### config.mk
export PLATFORM = ihp-sg13g2
export DESIGN_NAME = sd_stream_loader
export DESIGN_NICKNAME = d
export VERILOG_FILES = /design/src/rtl/sd_loader_pkg.sv /design/src/rtl/sd_stream_loader.sv
export SDC_FILE = /design/constraint.sdc
export NUM_CORES = 1
export LEC_CHECK = 0
export BUFFER_PORTS_ARGS = -buffer_cell sg13g2_buf_4
export CAP_MARGIN = 10
export CORE_ASPECT_RATIO = 0.6
export CORE_MARGIN = 22
export CORE_UTILIZATION = 40
export CTS_CLUSTER_DIAMETER = 150
export CTS_CLUSTER_SIZE = 4
export DETAILED_ROUTE_END_ITERATION = 12
export SETUP_SLACK_MARGIN = 0.15
export SYNTH_ARGS = -nofsm -noshare
export SYNTH_HDL_FRONTEND = slang
export SYNTH_SLANG_ARGS = --single-unit
### constraint.sdc
create_clock -name clk_sys -period 1.57 [get_ports clk_sys]
set_clock_uncertainty 0.15 [all_clocks]
set_input_delay 0 -clock clk_sys [delete_from_list [all_inputs] [get_ports clk_sys]]
set_output_delay 0 -clock clk_sys [all_outputs]
set_load 0.01 [all_outputs]
### src/rtl/sd_loader_pkg.sv
// Shared types and constants for the SD sector stream loader.
// The PREAMBLE state only exists when SDLOAD_PREAMBLE_EN is defined.
package sd_loader_pkg;

    localparam logic [7:0] ASCII_ZERO  = 8'h30;
    localparam logic [7:0] DEFAULT_EOF = 8'h1A;

`ifdef SDLOAD_PREAMBLE_EN
    typedef enum logic [2:0] {IDLE, PREAMBLE, REQ, WAIT_ACK, FETCH, SEND, DONE} state_t;
`else
    typedef enum logic [2:0] {IDLE, REQ, WAIT_ACK, FETCH, SEND, DONE} state_t;
`endif

endpackage

### src/rtl/sd_stream_loader.sv
// Streams SD sectors byte-by-byte to a valid/ready sink until an EOF byte.
// Optional ASCII digit preamble built only when SDLOAD_PREAMBLE_EN is defined.
module sd_stream_loader
    import sd_loader_pkg::*;
#(
    parameter int         SECTOR_BYTES = 512,
    parameter int         LBA_W        = 9,
    parameter int         MAX_SECTORS  = 512,
    parameter logic [7:0] EOF_BYTE     = DEFAULT_EOF,
    parameter int         PREAMBLE_LEN = 10,
    localparam int        AW           = $clog2(SECTOR_BYTES)
) (
    input  logic             clk_sys,
    input  logic             reset_n,
    input  logic             start,
    input  logic             abort,
    output logic [LBA_W-1:0] sd_lba,
    output logic             sd_rd,
    input  logic             sd_ack,
    output logic [AW-1:0]    buf_addr,
    input  logic [7:0]       buf_dout,
    output logic [7:0]       tx_data,
    output logic             tx_valid,
    input  logic             tx_ready,
    output logic             busy,
    output logic             done,
    output logic             error,
    output logic [LBA_W-1:0] sector_count
);

    localparam logic [AW-1:0]    LAST_ADDR = AW'(SECTOR_BYTES - 1);
    localparam logic [LBA_W-1:0] LAST_SECT = LBA_W'(MAX_SECTORS - 1);

    if (SECTOR_BYTES < 64 || SECTOR_BYTES > 4096 || (SECTOR_BYTES & (SECTOR_BYTES - 1)) != 0 ||
        MAX_SECTORS < 1 || MAX_SECTORS > (1 << LBA_W) || PREAMBLE_LEN < 1 || PREAMBLE_LEN > 10)
    begin : g_bad_cfg
        $error("sd_stream_loader: parameter out of range");
    end

    state_t           r_state, w_next;
    logic             r_sd_rd, r_tx_valid, r_busy, r_done, r_error;
    logic             r_ack_seen, r_abort_pend, r_fetch_wait;
    logic [7:0]       r_tx_data;
    logic [LBA_W-1:0] r_lba, r_count;
    logic [AW-1:0]    r_addr;
    logic             w_accept, w_last, w_at_max, w_ack_fall;

    assign w_accept   = r_tx_valid & tx_ready;
    assign w_last     = (r_addr == LAST_ADDR);
    assign w_at_max   = (r_count == LAST_SECT);
    assign w_ack_fall = r_ack_seen & ~sd_ack;

`ifdef SDLOAD_PREAMBLE_EN
    logic [3:0] r_pre_idx;
    logic       w_pre_last;
    assign w_pre_last = (r_pre_idx == 4'(PREAMBLE_LEN - 1));
`endif

    always_comb begin
        w_next = r_state;
        case (r_state)
            IDLE: if (start) begin
`ifdef SDLOAD_PREAMBLE_EN
                w_next = PREAMBLE;
`else
                w_next = REQ;
`endif
            end
`ifdef SDLOAD_PREAMBLE_EN
            PREAMBLE: begin
                if (abort)                       w_next = DONE;
                else if (w_accept && w_pre_last) w_next = REQ;
            end
`endif
            REQ:      w_next = WAIT_ACK;
            // An abort here is deferred so the host's fill cycle always completes.
            WAIT_ACK: if (w_ack_fall) w_next = (r_abort_pend || abort) ? DONE : FETCH;
            FETCH: begin
                if (abort)              w_next = DONE;
                else if (!r_fetch_wait) w_next = (buf_dout == EOF_BYTE) ? DONE : SEND;
            end
            SEND: begin
                if (abort)         w_next = DONE;
                else if (w_accept) w_next = !w_last ? FETCH : (w_at_max ? DONE : REQ);
            end
            DONE:    w_next = IDLE;
            default: w_next = IDLE;
        endcase
    end

    always_ff @(posedge clk_sys or negedge reset_n) begin
        if (!reset_n) begin
            r_state      <= IDLE;
            r_sd_rd      <= 1'b0;
            r_tx_valid   <= 1'b0;
            r_tx_data    <= '0;
            r_busy       <= 1'b0;
            r_done       <= 1'b0;
            r_error      <= 1'b0;
            r_lba        <= '0;
            r_count      <= '0;
            r_addr       <= '0;
            r_ack_seen   <= 1'b0;
            r_abort_pend <= 1'b0;
            r_fetch_wait <= 1'b0;
`ifdef SDLOAD_PREAMBLE_EN
            r_pre_idx    <= '0;
`endif
        end else begin
            r_state <= w_next;
            r_done  <= 1'b0;
            case (r_state)
                IDLE: if (start) begin
                    r_error      <= 1'b0;
                    r_lba        <= '0;
                    r_count      <= '0;
                    r_addr       <= '0;
                    r_busy       <= 1'b1;
                    r_ack_seen   <= 1'b0;
                    r_abort_pend <= 1'b0;
                    r_fetch_wait <= 1'b0;
`ifdef SDLOAD_PREAMBLE_EN
                    r_tx_data    <= ASCII_ZERO;
                    r_tx_valid   <= 1'b1;
                    r_pre_idx    <= '0;
`endif
                end
`ifdef SDLOAD_PREAMBLE_EN
                PREAMBLE: begin
                    if (abort) begin
                        r_tx_valid <= 1'b0;
                        r_error    <= 1'b1;
                    end else if (w_accept) begin
                        if (w_pre_last) begin
                            r_tx_valid <= 1'b0;
                        end else begin
                            r_pre_idx <= r_pre_idx + 4'd1;
                            r_tx_data <= ASCII_ZERO + {4'd0, r_pre_idx + 4'd1};
                        end
                    end
                end
`endif
                REQ: begin
                    r_sd_rd <= 1'b1;
                    if (abort) r_abort_pend <= 1'b1;
                end
                WAIT_ACK: begin
                    if (abort) r_abort_pend <= 1'b1;
                    if (sd_ack) begin
                        r_ack_seen <= 1'b1;
                        r_sd_rd    <= 1'b0;
                    end else if (r_ack_seen) begin
                        r_ack_seen   <= 1'b0;
                        r_addr       <= '0;
                        r_fetch_wait <= 1'b1;
                        if (r_abort_pend || abort) r_error <= 1'b1;
                    end
                end
                FETCH: begin
                    if (abort) begin
                        r_error <= 1'b1;
                    end else if (r_fetch_wait) begin
                        r_fetch_wait <= 1'b0;
                    end else if (buf_dout != EOF_BYTE) begin
                        r_tx_data  <= buf_dout;
                        r_tx_valid <= 1'b1;
                    end
                end
                SEND: begin
                    if (abort) begin
                        r_tx_valid <= 1'b0;
                        r_error    <= 1'b1;
                    end else if (w_accept) begin
                        r_tx_valid <= 1'b0;
                        if (w_last) begin
                            r_addr <= '0;
                            if (w_at_max) begin
                                r_error <= 1'b1;
                            end else begin
                                r_count <= r_count + 1'b1;
                                r_lba   <= r_lba + 1'b1;
                            end
                        end else begin
                            r_addr       <= r_addr + 1'b1;
                            r_fetch_wait <= 1'b1;
                        end
                    end
                end
                DONE: begin
                    r_busy <= 1'b0;
                    r_done <= ~r_error;
                end
                default: ;
            endcase
        end
    end

    assign sd_rd        = r_sd_rd;
    assign sd_lba       = r_lba;
    assign buf_addr     = r_addr;
    assign tx_data      = r_tx_data;
    assign tx_valid     = r_tx_valid;
    assign busy         = r_busy;
    assign done         = r_done;
    assign error        = r_error;
    assign sector_count = r_count;

endmodule

==> summary.txt, run 1 <==
Power and ir drop
  • Gate power share: 0.321
  • Pwr/cell area: 729.8 nW/um^2
  • Psw: about 1.3 mW
  • Peak VDD IR: ~7.1 mV
  • Pint: about 3.3 mW
  • Sw frac: 0.2760
  • Sequential share of power: 0.510
  • Clock power share: 0.169
  • Pleak: between 300 and 400 nW

Worst setup path
  • Critical path cell sequence: and4_2, nand3_1, buf_4, a221oi_1, and2_2, buf_8, o21ai_1
  • CP max stage delay: around 0.20 ns
  • CP Launch Type: flop
  • Critical path arrival: approximately 1.3 ns
  • CP Capture Type: flop
  • R2R cell count: 7
  • Launching point of the worst reg2reg path: buf_addr[1]
  • Crit. Startpoint: buf_addr[1]
  • Setup Crit Path Kind: flop to flop
  • CP max stage cell: and4_2
  • CP Capture Point: sd_lba[6]
  • Crit-path max FO: 5
  • Reg2reg setup slack: around 0.18 ns
  • Worst path required time: 1.47 ns
  • R2r endpoint: sd_lba[6]

Die
  • Well Taps: 0
  • Chip Height: approximately 130 microns
  • Num ports: 54
  • Core footprint: approximately 11000 sq um
  • Die Wd: 183.3 microns
  • Row count: 21
  • Die ar.: 23380 sq um
  • Initial Utilization: 0.4213

Global routing
  • Grt total ovfl: 0
  • Total track usage: 0.06218
  • Pin count of the biggest net entering global routing: 9
  • Global-route wire length before repair: roughly 17000 microns
  • Vias in the first global route: approximately 2600
  • Initial antenna violation count: 0

CTS
  • H-Tree Level Count: 3
  • Num CTS Buffers: 9
  • Root Driver: buf_8
  • Clock Pin Slew Worst Setup and Hold Paths: roughly 0.03 ns
  • CTS Sinks: 46
  • Longest Clk Path Bufs: 2
  • Clock latency on the worst-skew pair: approximately 0.18 ns
  • CTS tree: done

Hold path
  • Worst Hold Class: input pin to flop
  • Hold depth: 4

Yosys
  • Sequential fraction of the synthesis area: 0.4841
  • Yosys warnings: 1
  • Mapped cell area: roughly 4700 sq um
  • FF+latch count, synth: 46
  • Syn Nets: between 300 and 400
  • Mapped Cells: a little over 300
  • Synth area leader: dfrbpq_1
  • Synth area leaders: dfrbpq_1 48%, o21ai_1 8.4%, nor2_1 5.6%
  • Post-synth top area share: 0.4841
  • Post-Syn Area per Cell: around 15 sq um
  • Netlist cell types: 30

Route
  • Post-route ant nets: 0
  • Vias/cell: 5.830
  • DRT Wirelength: 10630 microns
  • Initial drt markers: 161
  • First-pass detailed-route iteration total: 5
  • DRC errors left: 0
  • Detailed-route via count: around 2500
  • Routed len/inst: 24.77 microns

STA
  • Min cycle time layout: 1.390 ns
  • Period utilization: 0.8856
  • Hold Slack: about 0.055 ns
  • Rel. slew slack: 0.9067
  • RSZ-0062 raised after global routing: true
  • Final setup TNS: 0 ns
  • Fmax: 0.7192 GHz
  • Max-slew violation count: 0
  • Final setup viols: 0
  • Least-Margin Pin Slew: roughly 0.23 ns
  • Max-fanout violation count: 0
  • Final Hold Viols: 0

Placement
  • Port bufs: between 50 and 60
  • Post-placement cell count: roughly 390
  • Final HPWL DP: around 8000 microns
  • Gpl congestion: 0.4860

Finish
  • Most frequent cells in the layout: 56 x buf_4, 50 x buf_1, 43 x o21ai_1, 41 x dfrbpq_1, 35 x nor2_1
  • Most common cell after layout, fill and taps aside: buf_4
  • Area growth, synth to finish: 34.33%
  • Final net count: approximately 440
  • Share of post-route cells with drive strength above 1: 0.2098
  • Fin cells: about 430
  • N_diodes: 0

Status
  • Status: complete, no violations

Flow run
  • MaxCap Viol Count: 0
## sequential cells by signal, summed over array words and instances, names as in the netlist
register      count
tx_data           8
done              1
buf_addr          9
r_fetch_wait      1
busy              1
r_abort_pend      1
r_state           3
sd_rd             1
error             1
sd_lba            9
r_ack_seen        1
sector_count      9
tx_valid          1
## Yosys cell counts
master and count:
dfrbpq_1 46, o21ai_1 43, nor2_1 36, inv_1 25
nand2_1 25, a22oi_1 17, a21oi_1 14, and2_1 10
nand3_1 10, nand4_1 10, mux2_1 9, nand2b_1 7
nor2b_1 6, nor3_1 6, and4_1 5, buf_1 5
buf_2 5, a21o_1 4, a221oi_1 3, nor2_2 3
nand3b_1 2, or2_1 2, or3_1 2, and3_1 1
and4_2 1, buf_16 1, buf_4 1, buf_8 1
nor4_1 1, nor4_2 1
## critical path: cells and delay by family, from the launching register on
family | cells | cell delay [ns]
simple gates | 3 | 0.49
compound gates | 2 | 0.23
buf+inv | 2 | 0.20
flops | 1 | 0.19
## metal layers
| layer | up-vias | global-route usage | routed length [microns] |
|---|---|---|---|
| Metal1 | 1343 | - | - |
| Metal2 | 1111 | 0.1323 | 4968 |
| Metal3 | 47 | 0.1176 | 5431 |
| Metal4 | 0 | 0.0001983 | 228 |
| Metal5 | - | 0 | 0 |
## per-stage QoR
| stage | instance area, sq um | setup WS, ns | utilization | total power, mW |
|---|---|---|---|---|
| after floorplan | 4661 | 0.1491 | - | 3.064 |
| after global placement | 5612 | 0.1204 | 0.5079 | 3.700 |
| after detailed placement | 5612 | 0.06055 | 0.5079 | 3.717 |
| after CTS | 6095 | 0.1488 | 0.5516 | 4.519 |
| after global routing | 6254 | 0.08103 | 0.5660 | 4.802 |
| final | 6254 | 0.1796 | 0.5660 | 4.565 |
## worst min path at each step
stage                   endpoint  slack [ns]        start
global placement      tx_data[0]        0.05  buf_dout[0]
floorplan            buf_addr[3]       -0.05      reset_n
detailed placement    tx_data[7]        0.05  buf_dout[7]
CTS                 r_abort_pend        0.03        abort
finish              r_abort_pend        0.06        abort
global route        r_abort_pend        0.05        abort
## power groups by stage
stage	logic, mW	clock network [mW]	registers (mW)
floorplan	0.730	0	2.33
global placement	1.37	0	2.33
detailed placement	1.37	0	2.34
CTS	1.41	0.782	2.33
global route	1.61	0.831	2.36
finish	1.46	0.772	2.33
## final cells by class
| class | count | area [sq um] |
|---|---|---|
| Sequential cell | 46 | 2263 |
| Inverter | 25 | 136.1 |
| Timing Repair Buffer | 125 | 1486 |
| Multi-Input combinational cell | 218 | 2117 |
| Clock buffer | 13 | 241.3 |
| Fill cell | 611 | 4795 |
| Clock inverter | 2 | 10.89 |
## cells by family (layout without fill, tap and decap cells)
family | count (synthesis) | count (layout) | share of synthesized area
and+or+nand+nor | 128 | 128 | 0.2452
DFF | 46 | 46 | 0.4841
muxes | 9 | 9 | 0.03508
AOI/OAI and AO/OA | 81 | 81 | 0.1710
buffers and inverters | 38 | 165 | 0.06470
## repair_timing
| item | CTS | global route |
|---|---|---|
| setup endpoints to repair | 17 | 29 |
| setup buffers | 2 | 15 |
| hold buffers | 12 | 0 |
| hold endpoints to repair | 15 | 0 |
| resized for setup | 4 | 9 |
| pin swaps | 2 | 6 |
(Power assumes the default switching activity.)
==> run 2: changes to the inputs <==
- CTS_CLUSTER_DIAMETER: 150 -> unset
- RECOVER_POWER: unset -> 100
==> run 2 against run 1 <==
  * Setup slack worse by 0.024 ns
  * Design area shrank 1.8%
  * Power shrank 2.5%
  * Via count is 0.28% higher
  * Largest cell class unchanged
==> summary.txt, run 2 (synthesis results as in run 1) <==
Worst setup path
  • Launching point of the worst reg2reg path: buf_addr[2]
  • Critical path arrival: 1.31 ns (+0.02 ns)
  • CP Launch Type: flop
  • CP max stage delay: 0.21 ns (about the same)
  • CP Buf/Inv Count: 2 (unchanged)
  • Crit-path max FO: 5 (unchanged)
  • Critical path cell sequence: and4_2, nand3_1, buf_4, a221oi_1, buf_1, nand3_1, a21oi_1
  • Setup Crit Path Kind: flop to flop
  • CP max stage cell: dfrbpq_1
  • Top delay family on crit path: simple AND/OR/NAND/NOR gates
  • CP Capture Type: flop
  • CP dominant cell by count: nand3_1
  • Worst path required time: 1.47 ns (about the same)
  • R2r endpoint: sector_count[8]
  • Reg2reg setup slack: 0.16 ns (-0.02 ns)
  • R2R cell count: 7 (unchanged)

Hold path
  • Worst Hold Class: input pin to flop
  • Worst hold endpoint: r_abort_pend
  • Hold depth: 4 (unchanged)
  • Hold path startpoint: abort

STA
  • Fmax: 0.7068 GHz (-1.7%)
  • Final setup viols: 0 (unchanged)
  • RSZ-0062 raised after global routing: true
  • Max-fanout violation count: 0 (unchanged)
  • Rel. slew slack: 0.9026 (-0.004087)
  • Final setup TNS: 0 ns (unchanged)
  • Final Hold Viols: 0 (unchanged)
  • Hold Slack: 0.05267 ns (-0.002522 ns)
  • Period utilization: 0.9012 (+0.01556)
  • Min cycle time layout: 1.415 ns (+0.02443 ns)
  • Worst Slack Setup Final: 0.1552 ns (-0.02444 ns)
  • Max-slew violation count: 0 (unchanged)
  • Least-Margin Pin Slew: 0.2441 ns (+0.01025 ns)

Route
  • Detailed-route via count: 2508 (+0.28%)
  • Vias/cell: 5.846 (+0.28%)
  • First-pass detailed-route iteration total: 4 (-1)
  • DRC errors left: 0 (unchanged)
  • Post-route ant nets: 0 (unchanged)
  • Routed len/inst: 24.79 microns (about the same)
  • DRT Wirelength: 10640 microns (about the same)
  • Initial drt markers: 144 (-11%)

Power and ir drop
  • Clock power share: 0.173 (+0.004)
  • Pleak: 341.4 nW (-0.55%)
  • Sequential share of power: 0.517 (+0.007)
  • Pint: 3.214 mW (-2.7%)
  • Psw: 1.238 mW (-1.7%)
  • Sw frac: 0.2781 (+0.002111)
  • Gate power share: 0.310 (-0.011)
  • Peak VDD IR: 7.093 mV (-0.34%)
  • Pwr/cell area: 724.7 nW/um^2 (-0.70%)
  • Power, Total: 4.452 mW (-2.5%)

Finish
  • Area growth, synth to finish: 31.96%
  • FF/Latch Area: 2253 sq um (-0.40%)
  • N_diodes: 0 (unchanged)
  • Most frequent cells in the layout: 67 x buf_1, 46 x dfrbpq_1, 43 x o21ai_1, 35 x nor2_1, 27 x inv_1
  • Fin util: 0.5560 (-0.01002)
  • Final Cell Area: 6144 sq um (-1.8%)
  • Final net count: 439 (unchanged)
  • Fin cells: 429 (unchanged)
  • Multi-input logic area: 2117 sq um (unchanged)
  • Fill cells: 625 (+2.3%)
  • Most common cell after layout, fill and taps aside: buf_1
  • Share of post-route cells with drive strength above 1: 0.1049 (-0.1049)

Flow run
  • MaxCap Viol Count: 0 (unchanged)

CTS
  • Root Driver: buf_8
  • CTS Sinks: 46 (unchanged)
  • H-Tree Level Count: 3 (unchanged)
  • Clock Pin Slew Worst Setup and Hold Paths: 0.03 ns (about the same)
  • Num CTS Buffers: 9 (unchanged)
  • Longest Clk Path Bufs: 2 (unchanged)
  • Clock latency on the worst-skew pair: 0.18 ns (about the same)
  • CTS tree: done

Placement
  • Gpl congestion: 0.4860 (unchanged)
  • Final HPWL DP: 8080 microns (unchanged)
  • Placed inst area: 5612 sq um (unchanged)
  • Dpl ws: 0.06055 ns (unchanged)
  • Port bufs: 53 (unchanged)
  • Post-placement cell count: 385 (unchanged)

Die
  • Well Taps: 0 (unchanged)
  • Core footprint: 11050 sq um (unchanged)
  • Num ports: 54 (unchanged)
  • Chip Height: 127.6 microns (unchanged)
  • Row count: 21 (unchanged)
  • Initial Utilization: 0.4213 (unchanged)
  • Die ar.: 23380 sq um (unchanged)
  • Die Wd: 183.3 microns (unchanged)

Global routing
  • Initial antenna violation count: 0 (unchanged)
  • Total track usage: 0.06218 (unchanged)
  • Grt total ovfl: 0 (unchanged)
  • Global-route wire length before repair: 16520 microns (unchanged)
  • Vias in the first global route: 2635 (unchanged)
  • Pin count of the biggest net entering global routing: 9 (unchanged)

Status
  • Status: complete, no violations
[run 2: how the worst max path moves through the flow]
| stage | start | end | depth (start not counted) |
|---|---|---|---|
| global placement | buf_addr[2] | sector_count[1] | 6 |
| floorplan | buf_addr[2] | sector_count[5] | 8 |
| detailed placement | buf_addr[0] | sd_lba[5] | 5 |
| global route | buf_addr[2] | sector_count[8] | 7 |
| finish | buf_addr[2] | sector_count[8] | 7 |
| CTS | buf_addr[0] | sector_count[8] | 7 |
[run 2: power groups by stage]
| stage | Sequential, mW | Combinational (mW) | Clock (mW) |
|---|---|---|---|
| floorplan | 2.33 | 0.730 | 0 |
| global placement | 2.33 | 1.37 | 0 |
| detailed placement | 2.34 | 1.37 | 0 |
| CTS | 2.33 | 1.41 | 0.782 |
| global route | 2.34 | 1.52 | 0.831 |
| finish | 2.30 | 1.38 | 0.772 |
[run 2: per-layer routing]
layer   global-route usage  wire length [microns]
Metal5                   0                      0
Metal2              0.1323                   5034
Metal3              0.1176                   5418
Metal4           0.0001983                    184
[run 2: area by class of cell]
cell class / count / share of cell area
Multi-Input combinational cell: 218 / 0.3447
Clock buffer: 13 / 0.03928
Timing Repair Buffer: 125 / 0.2253
Clock inverter: 2 / 0.001772
Inverter: 25 / 0.02215
Sequential cell: 46 / 0.3668
[run 2: timing repair]
item	CTS	global route
setup buffers	2	15
gates resized for setup	4	9
endpoints found under the hold margin	15	0
hold buffers	12	0
pin swaps	2	6
endpoints found under the setup margin	17	29
[run 2: worst register-to-register path, delay by kind of cell, from the launching register on]
family / cells / stage delay, ns
AND/OR/NAND/NOR: 3 / 0.42
AO/OA/AOI/OAI: 2 / 0.27
buffers and inverters: 2 / 0.24
flip-flops: 1 / 0.21
==> run 3: changes to the inputs <==
- CORE_UTILIZATION: 40 -> 56
- PLACE_DENSITY: unset -> 0.82
==> run 3 against run 2 <==
  * Count of clock-buffer cells in the layout is 1 higher
  * Utilization rose by 21 points
  * Via count is 9.4% higher
  * Cell count increased by 2.1%
  * Die area down 21%
  * Global-route usage is 1.9 points higher
  * Critical path depth unchanged
  * Combinational power barely moved
==> summary.txt, run 3 (synthesis results as in run 1) <==
Power and ir drop
  • Clock power share: 0.125 (-0.048)
  • Sequential share of power: 0.548 (+0.031)
  • Psw: 1.211 mW (-2.2%)
  • Peak VDD IR: 5.802 mV (-18%)
  • Pwr/cell area: 685.3 nW/um^2 (-5.4%)
  • Power, Total: 4.207 mW (-5.5%)
  • Sw frac: 0.2879 (+0.009772)
  • Gate power share: 0.327 (+0.017)
  • Pint: 2.996 mW (-6.8%)
  • Pleak: 153.5 nW (-55%)

Finish
  • Final net count: 447 (+1.8%)
  • Area growth, synth to finish: 31.84% (about the same)
  • N_diodes: 0 (unchanged)
  • Share of post-route cells with drive strength above 1: 0.09817 (-0.006722)
  • Fin cells: 438 (+2.1%)
  • Most common cell after layout, fill and taps aside: buf_1
  • Most frequent cells in the layout: 75 x buf_1, 45 x dfrbpq_1, 43 x o21ai_1, 37 x nor2_1, 31 x buf_4
  • Final Cell Area: 6138 sq um (about the same)

Route
  • Vias/cell: 6.267 (+7.2%)
  • Post-route ant nets: 0 (unchanged)
  • DRC errors left: 0 (unchanged)
  • Routed len/inst: 25.79 microns (+4.0%)
  • DRT Wirelength: 11300 microns (+6.2%)
  • Initial drt markers: 155 (+7.6%)
  • Detailed-route via count: 2745 (+9.4%)
  • First-pass detailed-route iteration total: 4 (unchanged)

Die
  • Well Taps: 0 (unchanged)
  • Die ar.: 18540 sq um (-21%)
  • Core footprint: 8002 sq um (-28%)
  • Die Wd: 161.7 microns (-12%)
  • Num ports: 54 (unchanged)
  • Row count: 18 (-14%)
  • Initial Utilization: 0.5819 (+0.1605)
  • Chip Height: 114.6 microns (-10%)

Worst setup path
  • CP Launch Type: flop
  • Critical path cell sequence: nand4_1, buf_4, nor4_2, nand4_1, and2_2, buf_8, o21ai_1
  • Worst path required time: 1.52 ns (+0.05 ns)
  • CP max stage cell: dfrbpq_1
  • Critical path arrival: 1.42 ns (+0.11 ns)
  • Crit-path max FO: 8 (+3)
  • CP Capture Type: flop
  • CP dominant cell by count: nand4_1
  • Setup Crit Path Kind: flop to flop
  • CP max stage delay: 0.21 ns (about the same)

Global routing
  • Global-route wire length before repair: 16970 microns (+2.7%)
  • Metal2 usage: 0.2056 (+0.07335)
  • GR Util Metal3: 0.1294 (+0.01182)
  • GR peak layer: Metal2
  • Initial antenna violation count: 0 (unchanged)
  • Vias in the first global route: 2605 (-1.1%)
  • Pin count of the biggest net entering global routing: 9 (unchanged)
  • Grt Metal4 use: 0.001552 (+0.001354)
  • Grt total ovfl: 0 (unchanged)
  • Total track usage: 0.08133 (+0.01915)

STA
  • Fmax: 0.6826 GHz (-3.4%)
  • Least-Margin Pin Slew: 0.3075 ns (+0.06343 ns)
  • Period utilization: 0.9332 (+0.03199)
  • Min cycle time layout: 1.465 ns (+0.05022 ns)
  • Final Hold Viols: 0 (unchanged)
  • Max-slew violation count: 0 (unchanged)
  • Rel. slew slack: 0.8774 (-0.02530)
  • Final setup TNS: 0 ns (unchanged)
  • RSZ-0062 raised after global routing: true
  • Max-fanout violation count: 0 (unchanged)
  • Final setup viols: 0 (unchanged)

CTS
  • CTS tree: done
  • Longest Clk Path Bufs: 2 (unchanged)
  • Root Driver: buf_4
  • Clock latency on the worst-skew pair: 0.24 ns (+0.06 ns)
  • CTS Sinks: 46 (unchanged)
  • H-Tree Level Count: 3 (unchanged)
  • Num CTS Buffers: 9 (unchanged)
  • Clock Pin Slew Worst Setup and Hold Paths: 0.05 ns (+0.02 ns)

Placement
  • Final HPWL DP: 7980 microns (-1.2%)
  • Gpl congestion: 0.5076 (+4.4%)
  • Post-placement cell count: 383 (-0.52%)
  • Placed inst area: 5579 sq um (-0.58%)
  • Port bufs: 53 (unchanged)

Flow run
  • MaxCap Viol Count: 0 (unchanged)

Status
  • Status: complete, no violations

Hold path
  • Worst Hold Class: flop to flop
run 3: cell count changes in the layout (fill, tap and decap cells not counted):
cell,previous run,this run
dfrbpq_2,0,1
buf_4,20,31
nor2_2,4,2
nor2_1,35,37
buf_2,4,2
buf_1,67,75
nand2_2,1,0
dfrbpq_1,46,45
dlygate4sd3_1,12,13
buf_8,12,3
nand2_1,24,25
run 3: critical path: cells and delay by family (launching register included):
family	cells	cell delay [ns]
flip-flops	1	0.21
buffers and inverters	2	0.21
AO/OA/AOI/OAI	1	0.08
AND/OR/NAND/NOR	4	0.68
run 3: layout make-up:
cell class	instances	area [sq um]
inverter	25	136.1
multi-input combinational	218	2107
sequential	46	2255
clock buffer	14	166.9
timing repair buffer	133	1462
fill	361	1863
clock inverter	2	10.89
run 3: metal layers:
layer	routed length, microns	part of all wire	vias up
Metal3	5121	0.45	96
Metal5	0	0	-
Metal2	5649	0.50	1290
Metal4	527	0.047	0
Metal1	-	-	1359
run 3: timing repair:
item                                   in CTS  in global routing
hold buffers                               13                  0
setup endpoints to repair                  19                 28
resized for setup                           8                 11
endpoints found under the hold margin      18                  0
setup buffers                               5                 21
pin swaps                                   5                 13
run 3: stage by stage:
| step | setup WS (ns) | util | hold slack [ns] |
|---|---|---|---|
| final | 0.1049 | 0.7671 | 0.1496 |
| after global routing | -0.02676 | 0.7671 | 0.1607 |
| after CTS | 0.1510 | 0.7560 | 0.1584 |
| after detailed placement | -0.02243 | 0.6973 | 0.04945 |
| after global placement | 0.1144 | 0.6973 | 0.04932 |
| after floorplan | 0.1491 | - | -0.05299 |
run 3: final timing paths:
| check | start | end | slack [ns] | depth (start not counted) |
|---|---|---|---|---|
| worst max register to register | sector_count[0] | sd_lba[4] | 0.10 | 7 |
| worst max-delay path | sector_count[0] | sd_lba[4] | 0.10 | 7 |
| worst min-delay path | busy | busy | 0.15 | 2 |
| worst min register to register | busy | busy | 0.15 | 2 |
| min in group asynchronous | reset_n | sd_lba[0] | 0.27 | 2 |
| max in group asynchronous | reset_n | buf_addr[5] | 0.44 | 4 |
run 3: power groups by stage:
stage                     combinational, mW  sequential [mW]  clock (mW)
final                                  1.38             2.31       0.524
after global routing                   1.52             2.33       0.581
after CTS                              1.40             2.33       0.536
after detailed placement               1.36             2.35           0
after global placement                 1.33             2.33           0
after floorplan                       0.730             2.33           0
